<file path="src/rtl/axi4l2core.sv">
// AXI4-Lite responder bridging one AXI4-Lite slave port onto a core-style req/gnt/rvalid
// memory interface; one outstanding transaction, round-robin read/write arbitration.
module axi4l2core #(
    parameter logic [31:0] AddrBase = 32'h0000_0000,
    parameter logic [31:0] AddrMask = 32'h0000_FFFF
) (
    input  logic        clk_i,
    input  logic        rst_i,
    // AXI4-Lite write address / data / response
    input  logic        awvalid_i,
    output logic        awready_o,
    input  logic [31:0] awaddr_i,
    input  logic [2:0]  awprot_i,
    input  logic        wvalid_i,
    output logic        wready_o,
    input  logic [31:0] wdata_i,
    input  logic [3:0]  wstrb_i,
    output logic        bvalid_o,
    input  logic        bready_i,
    output logic [1:0]  bresp_o,
    // AXI4-Lite read address / data
    input  logic        arvalid_i,
    output logic        arready_o,
    input  logic [31:0] araddr_i,
    input  logic [2:0]  arprot_i,
    output logic        rvalid_o,
    input  logic        rready_i,
    output logic [31:0] rdata_o,
    output logic [1:0]  rresp_o,
    // Core-style memory port
    output logic        mem_req_o,
    input  logic        mem_gnt_i,
    input  logic        mem_rvalid_i,
    output logic        mem_we_o,
    output logic [3:0]  mem_be_o,
    output logic [31:0] mem_addr_o,
    output logic [31:0] mem_wdata_o,
    input  logic [31:0] mem_rdata_i,
    input  logic        mem_err_i
);

    localparam logic [1:0] RespOkay   = 2'b00;
    localparam logic [1:0] RespSlvErr = 2'b10;

    typedef enum logic [2:0] {StIdle, StReq, StWait, StBresp, StRresp} state_e;

    state_e      state_q, state_d;
    logic        last_rd_q, last_rd_d;
    logic        we_q, we_d;
    logic [31:0] addr_q, addr_d;
    logic [31:0] wdata_q, wdata_d;
    logic [3:0]  be_q, be_d;
    logic [1:0]  bresp_q, bresp_d;
    logic [1:0]  rresp_q, rresp_d;
    logic [31:0] rdata_q, rdata_d;

    logic        wr_cand, rd_cand, grant_wr, grant_rd, acc_hit;
    logic [31:0] acc_addr;
    logic        unused_prot;

    assign unused_prot = ^{awprot_i, arprot_i};

    // Contested cycles go to the kind that did not win the previous accept.
    assign wr_cand  = awvalid_i & wvalid_i;
    assign rd_cand  = arvalid_i;
    assign grant_rd = rd_cand & (~wr_cand | ~last_rd_q);
    assign grant_wr = wr_cand & ~grant_rd;
    assign acc_addr = grant_wr ? awaddr_i : araddr_i;
    assign acc_hit  = (acc_addr & ~AddrMask) == AddrBase;

    always_comb begin
        state_d   = state_q;
        last_rd_d = last_rd_q;
        we_d      = we_q;
        addr_d    = addr_q;
        wdata_d   = wdata_q;
        be_d      = be_q;
        bresp_d   = bresp_q;
        rresp_d   = rresp_q;
        rdata_d   = rdata_q;
        awready_o = 1'b0;
        wready_o  = 1'b0;
        arready_o = 1'b0;
        mem_req_o = 1'b0;
        bvalid_o  = 1'b0;
        rvalid_o  = 1'b0;

        case (state_q)
            StIdle: begin
                awready_o = grant_wr;
                wready_o  = grant_wr;
                arready_o = grant_rd;
                if (grant_wr || grant_rd) begin
                    last_rd_d = grant_rd;
                    we_d      = grant_wr;
                    addr_d    = {acc_addr[31:2], 2'b00};
                    if (grant_wr) begin
                        wdata_d = wdata_i;
                        be_d    = wstrb_i;
                    end else begin
                        be_d    = 4'hF;
                    end
                    if (acc_hit) begin
                        state_d = StReq;
                    end else if (grant_wr) begin
                        bresp_d = RespSlvErr;
                        state_d = StBresp;
                    end else begin
                        rresp_d = RespSlvErr;
                        rdata_d = 32'h0;
                        state_d = StRresp;
                    end
                end
            end
            StReq: begin
                mem_req_o = 1'b1;
                if (mem_gnt_i) begin
                    state_d = StWait;
                end
            end
            StWait: begin
                if (mem_rvalid_i) begin
                    if (we_q) begin
                        bresp_d = mem_err_i ? RespSlvErr : RespOkay;
                        state_d = StBresp;
                    end else begin
                        rresp_d = mem_err_i ? RespSlvErr : RespOkay;
                        rdata_d = mem_rdata_i;
                        state_d = StRresp;
                    end
                end
            end
            StBresp: begin
                bvalid_o = 1'b1;
                if (bready_i) begin
                    state_d = StIdle;
                end
            end
            StRresp: begin
                rvalid_o = 1'b1;
                if (rready_i) begin
                    state_d = StIdle;
                end
            end
            default: state_d = StIdle;
        endcase
    end

    always_ff @(posedge clk_i) begin
        if (rst_i) begin
            state_q   <= StIdle;
            last_rd_q <= 1'b0;
            we_q      <= 1'b0;
            addr_q    <= 32'h0;
            wdata_q   <= 32'h0;
            be_q      <= 4'h0;
            bresp_q   <= RespOkay;
            rresp_q   <= RespOkay;
            rdata_q   <= 32'h0;
        end else begin
            state_q   <= state_d;
            last_rd_q <= last_rd_d;
            we_q      <= we_d;
            addr_q    <= addr_d;
            wdata_q   <= wdata_d;
            be_q      <= be_d;
            bresp_q   <= bresp_d;
            rresp_q   <= rresp_d;
            rdata_q   <= rdata_d;
        end
    end

    assign mem_we_o    = we_q;
    assign mem_be_o    = be_q;
    assign mem_addr_o  = addr_q;
    assign mem_wdata_o = wdata_q;
    assign bresp_o     = bresp_q;
    assign rresp_o     = rresp_q;
    assign rdata_o     = rdata_q;

endmodule

</file>
<file path="config.mk">
export PLATFORM = ihp-sg13g2
export DESIGN_NAME = axi4l2core
export DESIGN_NICKNAME = d
export VERILOG_FILES = /design/src/rtl/axi4l2core.sv
export SDC_FILE = /design/constraint.sdc
export NUM_CORES = 1
export LEC_CHECK = 0
export ABC_AREA = 0
export BUFFER_PORTS_ARGS = -buffer_cell sg13g2_buf_1
export CORE_ASPECT_RATIO = 0.7
export CORE_MARGIN = 20
export CORE_UTILIZATION = 50
export DETAILED_ROUTE_END_ITERATION = 10
export GPL_TIMING_DRIVEN = 0
export PLACE_DENSITY_LB_ADDON = 0.3
export SETUP_SLACK_MARGIN = 0.3
export SYNTH_ARGS = -nofsm -noshare
export SYNTH_HDL_FRONTEND = slang
export SYNTH_SLANG_ARGS = --single-unit
</file>
<file path="constraint.sdc">
create_clock -name clk_i -period 3.7 [get_ports clk_i]
set_clock_uncertainty 0.1 [all_clocks]
set_input_delay 0.74 -clock clk_i [delete_from_list [all_inputs] [get_ports clk_i]]
set_output_delay 0.74 -clock clk_i [all_outputs]
set_load 0.01 [all_outputs]
</file>
==> metrics.md, run 1 <==
| Metric | Value |
|---|---|
| IO Count | 259 |
| Post-synthesis register bit count | 105 |
| Most Frequent Cell on Critical Path | buf_1 |
| Area grow syn2layout | 37.6% |
| Commonest non-fill, non-tap cell in the layout | buf_1 |
| H-tree Lvls | 4 |
| CTS buffer count | 17 |
| GRT overflow | 0 |
| Final hold vios | 0 |
| Synth Cell Area | 0.00957 mm² |
| Most frequent cells in the layout | buf_1 (317), dfrbpq_1 (105), tiehi (105), nor2_1 (76), nand2_1 (70) |
| Die width | 205 µm |
| Placer Congestion | 0.608 |
| Clock Latency Late Sink | 290 ps |
| Sequential-to-total area share from yosys stat | 0.538 |
| WS Path Type | input pin to output port |
| Sequential cell area | approximately 0.0051 mm² |
| Syn Inst Count | between 500 and 600 |
| Setup repair bufs after CTS | 0 |
| Simple-gate share of the synthesized area | 0.247 |
| Antenna violations before repair | 0 |
| Share of the synthesized area in the top cell type | 0.538 |
| IR drop worst, VDD | between 0.006 and 0.007 V |
| Die Area | 0.0320 mm² |
| Clock tree buffer depth | 2 |
| Count of cell types in the netlist | 31 |
| Yosys warning total | 1 |
| Max Cap Viol | 0 |
| Buf/Inv on CP | 10 |
| WHS Path Cells | 2 |
| Failing checks | max-fanout violations |
| Worst path cell trace | buf_1 > nor2b_2 > nor2_1 > nand2_1 > buf_8 > buf_1 > inv_8 > buf_1 > buf_1 > buf_1 > buf_1 > buf_1 > buf_1 |
| Tcrit/Tclk final | 0.832 |
| Post-synthesis compound-gate area fraction | 0.0487 |
| Clock sink count | 105 |
| Hold path start | mem_wdata_o[0] |
| Family with the most delay on the worst path | buffers and inverters |
| Worst path required time | 2860 ps |
| Share of synthesized area spent on multiplexers | 0.118 |
| Setup TNS | 0 ps |
| Slew @ Worst Pin | 271 ps |
| CTS root buf | buf_8 |
| Critical path capture point type | output port |
| Fraction of layout cells with a size suffix above 1 | 0.0291 |
| Leak | 376 nW |
| Port Buffer Count | 243 |
| Largest net degree at the start of global routing | 17 |
| Min-Delay Path Class | flip-flop to flip-flop |
| Reg2Reg Setup Slack | about 1400 ps |
| Core box area | 0.0181 mm² |
| First-pass GRT wire length | between 30000 and 40000 µm |
| Critical path fanouts, max | 8 |
| Initial Util | 0.528 |
| HPWL Detailed | 20600 µm |
| Largest stage delay, worst path | 180 ps |
| Gr usage total | 0.102 |
| R2R depth | 14 |
| CTS tree | done |
| Row count | 29 |
| Vias in the first global route | 5224 |
| Max-fanout violation count | 1 |
| Post-synth top area cell | dfrbpq_1 |
| Initial DRC count | 166 |
| Hold WS | ~200 ps |
| Slew HR | 0.892 |
| Final min period | 3080 ps |
| RSZ-0062 raised after global routing | no |
| Resized cells post-CTS | 0 |
| Fill count | 869 |
| FF-to-FF End | rdata_o[0] |
| Die Y | 156 µm |
| Crit path DAT | 2240 ps |
| Ant. Diodes | 0 |
| WP depth | 13 |
| Drt drc | 0 |
| Hold-fix buffers, CTS | 0 |
| Combinational family with the most area after synthesis | simple AND/OR/NAND/NOR gates |
| Fin nets | 1105 |
| Synth Flop Type | dfrbpq_1 |
| Metal4 wire len | roughly 240 µm |
| Status | finished, violations left |
| Via count | 4809 |
| Pins Over Slew Limit | 0 |
| Vias per cell | 5.00 |
| Drt total wl | 24500 µm |
| P per Cell Area | around 260 mW/mm² |
| Worst Hold End | mem_wdata_o[0] |
| Fmax | about 320 MHz |
| Final setup vio count | 0 |
| Largest cells by area after synthesis | dfrbpq_1 (54%), mux2_1 (12%), nor2_1 (5.8%) |
| Metal2 WL | 12300 µm |
| Area share of xor/xnor cells in the synthesized design | 0 |
| 1st-pass router iterations | 4 |
| Area taken by multi-input logic gates | 0.00396 mm² |
| N_taps | 0 |
| Synth Area per Inst | around 17 µm² |
| CP max-delay cell | buf_1 |
| Metal3 wire length | between 10000 and 15000 µm |
| R2R Path Start | state_q[2] |
| Worst Setup Start Kind | input pin |
| Drt wl/cell | around 25 µm |
| Clock input transition at the sequential cells of the worst setup and hold paths | roughly 30 ps |
| Detail Route Antenna Nets | 0 |
[stage by stage]
step	worst slack (ps)	total power, mW	utilization	std cells	area, µm²
2_1_floorplan	1440	2.20	-	658	10300
3_3_place_gp	1130	2.41	0.669	901	12100
3_5_place_dp	602	2.45	0.684	938	12400
4_1_cts	594	3.44	0.727	962	13200
5_1_grt	455	3.56	0.727	962	13200
6_report	621	3.43	0.727	962	13200
[registers in the layout (all words and copies together), names as in the netlist]
name,cells
mem_wdata_o,32
rdata_o,32
mem_addr_o,30
mem_be_o,4
state_q,3
bresp_o,1
last_rd_q,1
mem_we_o,1
rresp_o,1
[cells by family after synthesis]
family	Yosys count
simple gates	283
mux	62
other cells	2
compound gates	48
buf+inv	51
flops	105
[synth_stat cells (4+ instances only)]
cell type,count
dfrbpq_1,105
nor2_1,76
nand2_1,70
mux2_1,62
and2_1,40
a21oi_1,38
buf_1,37
nor3_1,36
nor2b_1,34
nor4_1,8
inv_1,6
nand2b_1,5
buf_8,4
[how the worst max path moves through the flow]
stage	endpoint	start
final	wready_o	arvalid_i
after detailed placement	wready_o	awvalid_i
after floorplan	wready_o	arvalid_i
after CTS	wready_o	awvalid_i
after global placement	wready_o	arvalid_i
after global routing	wready_o	awvalid_i
[routing by layer]
layer / vias to the layer above / track usage / share of wire
Metal2: 2154 / 0.237 / 0.50
Metal1: 2609 / - / -
Metal4: 4 / 0 / 0.010
Metal3: 42 / 0.177 / 0.49
Metal5: - / 0 / 0.00098
[area by class of cell]
cell class              count  share of cell area
multi-input cells         393               0.301
repair buffers            280               0.154
flip-flops and latches    105               0.391
inverters                   7             0.00386
tie cells                 109              0.0601
plain buffers              44              0.0305
clock buffers              17              0.0569
clock inverters             7             0.00289
[worst reg2reg max path, stage delays in order (launching register included)]
cell and delay, ps:
dfrbpq_1 170, buf_4 70, buf_1 140, nor3_2 170, nand2_1 110, buf_8 100
buf_1 180, inv_8 40, buf_1 180, a22oi_1 150, nand4_1 70, buf_4 140
buf_8 90, buf_1 220, mux2_1 220
[power breakdown]
group	internal (mW)	total, mW	switching (mW)
registers	1.73	1.78	0.0455
clock network	0.653	0.984	0.331
logic	0.302	0.668	0.365
(Power assumes the default switching activity.)
==> run 2: changes to the inputs <==
--- a/config.mk
+++ b/config.mk
@@ -9,7 +9,7 @@
 export BUFFER_PORTS_ARGS = -buffer_cell sg13g2_buf_1
 export CORE_ASPECT_RATIO = 0.7
 export CORE_MARGIN = 20
-export CORE_UTILIZATION = 50
+export CORE_UTILIZATION = 49
 export DETAILED_ROUTE_END_ITERATION = 10
 export GPL_TIMING_DRIVEN = 0
 export PLACE_DENSITY_LB_ADDON = 0.3
==> constraint.sdc (replaced) <==
create_clock -name clk_i -period 3.2 [get_ports clk_i]
set_clock_uncertainty 0.1 [all_clocks]
set_input_delay 0.64 -clock clk_i [delete_from_list [all_inputs] [get_ports clk_i]]
set_output_delay 0.64 -clock clk_i [all_outputs]
set_load 0.01 [all_outputs]
==> run 2 against run 1 <==
  * The run still ends with max-fanout violations unresolved
  * First-iteration DRC count grew 4.8%
  * Clock power up 15%
  * Non-clock buffer count decreased by 1
  * Clock-buffer cell count did not move
  * Sequential power rose by 15%
  * Highest routed layer unchanged
  * Sequential share of layout area about the same
  * Largest power group unchanged
==> metrics.md, run 2 (synthesis results as in run 1) <==
| Metric | Value |
|---|---|
| HPWL Detailed | 20900 µm |
| Core box area | 0.0189 mm² |
| Antenna violations before repair | 0 |
| Fill count | 916 |
| Vias in the first global route | 5300 |
| CTS buffer count | 17 |
| Gr usage total | 0.102 |
| Initial Util | 0.506 |
| IR drop worst, VDD | 0.00329 V |
| Clock input transition at the sequential cells of the worst setup and hold paths | 30 ps |
| Slew @ Worst Pin | 251 ps |
| CTS root buf | buf_8 |
| Port Buffer Count | about 240 |
| Row count | 30 |
| Fmax | 368 MHz |
| Max-fanout violation count | 1 |
| Vias per cell | roughly 5 |
| Area taken by multi-input logic gates | 0.00396 mm² |
| Final setup vio count | 0 |
| Worst Setup Start Kind | input pin |
| GRT overflow | 0 |
| First-pass GRT wire length | 36800 µm |
| Die Y | 157 µm |
| Die width | 207 µm |
| Placer Congestion | around 0.58 |
| Ant. Diodes | 0 |
| Min-Delay Path Class | flip-flop to flip-flop |
| Largest net degree at the start of global routing | 17 |
| Sequential cell area | 0.00514 mm² |
| Critical path capture point type | output port |
| IO Count | 259 |
| Crit path DAT | between 1500 and 2000 ps |
| Drt wl/cell | around 26 µm |
| Max Cap Viol | 0 |
| P per Cell Area | 300 mW/mm² |
| H-tree Lvls | 4 |
| Hold WS | between 150 and 200 ps |
| Clock sink count | 105 |
| Pins Over Slew Limit | 0 |
| Die Area | 0.0325 mm² |
| Clock Latency Late Sink | approximately 300 ps |
| CTS tree | done |
| Worst path required time | 2460 ps |
| Fin nets | 1104 |
| Critical path fanouts, max | 8 |
| RSZ-0062 raised after global routing | no |
| Tcrit/Tclk final | 0.849 |
| Area grow syn2layout | 37.6% |
| Initial DRC count | 174 |
| Final min period | 2720 ps |
| Fraction of layout cells with a size suffix above 1 | 0.0312 |
| Drt drc | 0 |
| Leak | around 430 nW |
| Setup repair bufs after CTS | 0 |
| Commonest non-fill, non-tap cell in the layout | buf_1 |
| Slew HR | 0.900 |
| Detail Route Antenna Nets | 0 |
| Failing checks | max-fanout violations |
| Drt total wl | around 25000 µm |
| Final hold vios | 0 |
| 1st-pass router iterations | 4 |
| Most frequent cells in the layout | buf_1 (314), dfrbpq_1 (105), tiehi (105), nor2_1 (76), nand2_1 (70) |
| Status | finished, violations left |
| Clock tree buffer depth | 2 |
| N_taps | 0 |
| Via count | 4814 |
| Setup TNS | 0 ps |
| WS Path Type | input pin to output port |
-- run 2: cell types whose count changed in the layout (fill, tap and decap cells not counted), sizes merged --
cell,before,now
buf,341,340
-- run 2: where the power goes --
part           internal (mW)  switching, mW  total, mW
registers               2.00         0.0515       2.05
logic                  0.350          0.418      0.768
clock network          0.755          0.378       1.13
-- run 2: repair_timing --
item                                    in CTS  in global routing
endpoints found under the setup margin       0                  1
resized for setup                            0                  2
hold buffers                                 0                  0
-- run 2: stage by stage --
| stage | power, mW | setup WS (ps) | utilization | instances | instance area, µm² |
|---|---|---|---|---|---|
| global placement | 2.78 | 736 | 0.641 | 901 | 12100 |
| floorplan | 2.55 | 1140 | - | 658 | 10300 |
| finish | 3.95 | 484 | 0.697 | 961 | 13200 |
| CTS | 3.98 | 321 | 0.696 | 961 | 13200 |
| detailed placement | 2.84 | 321 | 0.655 | 937 | 12400 |
| global route | 4.11 | 350 | 0.697 | 961 | 13200 |
-- run 2: worst paths after layout --
check	startpoint	endpoint	slack [ps]	cells past startpoint
max	arvalid_i	awready_o	480	11
min	mem_wdata_o[30]	mem_wdata_o[30]	200	2
max reg2reg	state_q[2]	rdata_o[3]	990	14
min reg2reg	mem_wdata_o[30]	mem_wdata_o[30]	200	2
-- run 2: critical path, cell delays in order --
cell and delay, ps:
buf_1 80, nor2b_2 90, nor2_1 170, nand2_1 130
buf_8 110, buf_1 180, inv_8 50, buf_2 130
buf_1 140, buf_2 150, buf_1 110
-- run 2: layer usage --
metal | wire [µm] | vias up | track usage
Metal3 | 12300 | 60 | 0.181
Metal1 | - | 2616 | -
Metal2 | 12000 | 2136 | 0.233
Metal5 | 5 | - | 0
Metal4 | 346 | 2 | 0
-- run 2: area by class of cell --
class / instances / area share
inverter: 7 / 0.00386
buffer: 44 / 0.0305
clock inverter: 7 / 0.00290
sequential: 105 / 0.391
tie: 109 / 0.0601
multi-input combinational: 393 / 0.301
clock buffer: 17 / 0.0569
timing repair buffer: 279 / 0.154
==> run 3: changes to the inputs <==
==> constraint.sdc (replaced) <==
create_clock -name clk_i -period 2.6 [get_ports clk_i]
set_clock_uncertainty 0.1 [all_clocks]
set_input_delay 0.52 -clock clk_i [delete_from_list [all_inputs] [get_ports clk_i]]
set_output_delay 0.52 -clock clk_i [all_outputs]
set_load 0.01 [all_outputs]
==> run 3 against run 2 <==
  * The run still ends with max-fanout violations unresolved
  * Power rose by 24%
  * Routed wire length rose by 0.42%
  * Die area did not move
  * Sequential share of layout area fell by 0.17 points
  * Non-clock buffer count rose by 4
  * Setup slack got worse by 48 ps
  * Final cell count rose by 0.42%
  * Global-route usage barely moved
  * Utilization rose by 0.31 points
  * Sequential power rose by 23%
  * Cell area rose by 0.44%
  * Combinational power rose by 25%
==> metrics.md, run 3 (synthesis results as in run 1) <==
| Metric | Value |
|---|---|
| Reg2Reg Setup Slack | a little under 600 ps |
| R2R depth | 14 |
| First-pass GRT wire length | 36800 µm |
| Critical path fanouts, max | 8 |
| Drt drc | 0 |
| Drt total wl | 24800 µm |
| Vias per cell | around 5.0 |
| Tcrit/Tclk final | 0.832 |
| WS Path Type | flip-flop to output port |
| Fin nets | 1108 |
| Initial Util | 0.506 |
| Most frequent cells in the layout | buf_1 (315), dfrbpq_1 (105), tiehi (105), nor2_1 (75), nand2_1 (69) |
| Largest net degree at the start of global routing | 17 |
| Failing checks | max-fanout violations |
| CP max-delay cell | dfrbpq_1 |
| Port Buffer Count | 243 |
| Final min period | 2160 ps |
| Clock input transition at the sequential cells of the worst setup and hold paths | 30 ps |
| GRT overflow | 0 |
| Die Area | 0.0325 mm² |
| Slew HR | 0.899 |
| Final hold vios | 0 |
| Placed Area | 0.0124 mm² |
| Max-fanout violation count | 1 |
| Family with the most delay on the worst path | buffers and inverters |
| Initial DRC count | 184 |
| Fmax | 462 MHz |
| Max Cap Viol | 0 |
| Clock Latency Late Sink | around 300 ps |
| Most Frequent Cell on Critical Path | buf_4 |
| Clock tree buffer depth | 2 |
| Worst path required time | 1980 ps |
| Row count | 30 |
| Die Y | roughly 160 µm |
| Drt wl/cell | 25.7 µm |
| RSZ-0062 raised after global routing | no |
| 1st-pass router iterations | 4 |
| Post-route cell area | 0.0132 mm² |
| Buf/Inv on CP | 9 |
| Core box area | 0.0189 mm² |
| Crit path DAT | 1540 ps |
| Pre-CTS setup slack | -55.4 ps |
| Status | finished, violations left |
| Worst Setup Start Kind | flip-flop |
| Clock sink count | 105 |
| Pins Over Slew Limit | 0 |
| Largest stage delay, worst path | 170 ps |
| Slew @ Worst Pin | 254 ps |
| CTS tree | done |
| Hold WS | approximately 200 ps |
| FF-to-FF End | rdata_o[3] |
| Vias in the first global route | between 5000 and 6000 |
| Gr usage total | 0.102 |
| Fraction of layout cells with a size suffix above 1 | 0.0363 |
| Leak | 429 nW |
| Die width | 207 µm |
| Detail Route Antenna Nets | 0 |
| N_taps | 0 |
| Final setup vio count | 0 |
| IR drop worst, VDD | 0.0105 V |
| WP depth | 11 |
| Worst Hold End | mem_wdata_o[30] |
| Area grow syn2layout | 38.2% |
| P per Cell Area | about 370 mW/mm² |
| Min-Delay Path Class | flip-flop to flip-flop |
| Hold path start | mem_wdata_o[30] |
| Worst path cell trace | buf_4 > buf_2 > nor3_2 > nand2_2 > buf_8 > buf_2 > inv_8 > buf_4 > buf_4 > buf_4 > buf_1 |
| Commonest non-fill, non-tap cell in the layout | buf_1 |
| CTS buffer count | 17 |
| HPWL Detailed | between 20000 and 25000 µm |
| R2R Path Start | state_q[2] |
| IO Count | 259 |
| Antenna violations before repair | 0 |
| CTS root buf | buf_8 |
| H-tree Lvls | 4 |
| Final worst setup slack | 436 ps |
| Critical path capture point type | output port |
| WHS Path Cells | 2 |
| Placer Congestion | 0.580 |
| Ant. Diodes | 0 |
| Via count | 4821 |
==> run 3: area by class of cell <==
type / instances / area, µm²
clock buffers: 17 / 749
clock inverters: 7 / 38.1
multi-input cells: 393 / 3960
flip-flops and latches: 105 / 5140
plain buffers: 44 / 408
repair buffers: 283 / 2070
fillers: 913 / 5670
inverters: 7 / 50.8
tie cells: 109 / 791
==> run 3: worst max-delay path by stage <==
stage | from | end | slack, ps
finish | state_q[2] | awready_o | 440
global route | state_q[2] | awready_o | 330
CTS | state_q[2] | awready_o | 310
detailed placement | arvalid_i | rdata_o[3] | -60
global placement | arvalid_i | wready_o | 380
floorplan | arvalid_i | wready_o | 780
==> run 3: metal layers <==
| metal | wire length (µm) | track usage | vias to the layer above |
|---|---|---|---|
| Metal1 | - | - | 2622 |
| Metal5 | 5 | 0 | - |
| Metal3 | 12300 | 0.181 | 57 |
| Metal4 | 283 | 0 | 2 |
| Metal2 | 12200 | 0.233 | 2140 |
==> run 3: power by group <==
group | internal [mW] | switching [mW]
Clock | 0.929 | 0.465
Combinational | 0.442 | 0.521
Sequential | 2.46 | 0.0634
==> run 3: what timing repair did <==
item,in CTS,in global routing
gates cloned,0,0
setup buffers,0,4
gates resized for setup,7,3
pin swaps,1,2
hold buffers,0,0
endpoints found under the setup margin,20,2
==> run 3: worst reg2reg max path: stages, from the launching register on <==
cell and delay (ps):
dfrbpq_1 170, buf_4 70, buf_2 120, nor3_2 130
nand2_2 80, buf_8 80, buf_2 130, inv_8 40
buf_4 110, a22oi_1 120, nand4_1 70, buf_4 140
buf_8 90, buf_1 220, mux2_1 230
==> run 3: through the flow <==
step | total power, mW | TNS [ps] | utilization | instances
finish | 4.88 | 0 | 0.700 | 965
global route | 5.07 | 0 | 0.700 | 965
CTS | 4.90 | 0 | 0.697 | 961
detailed placement | 3.49 | -657 | 0.655 | 937
global placement | 3.43 | 0 | 0.641 | 901
floorplan | 3.13 | 0 | - | 658
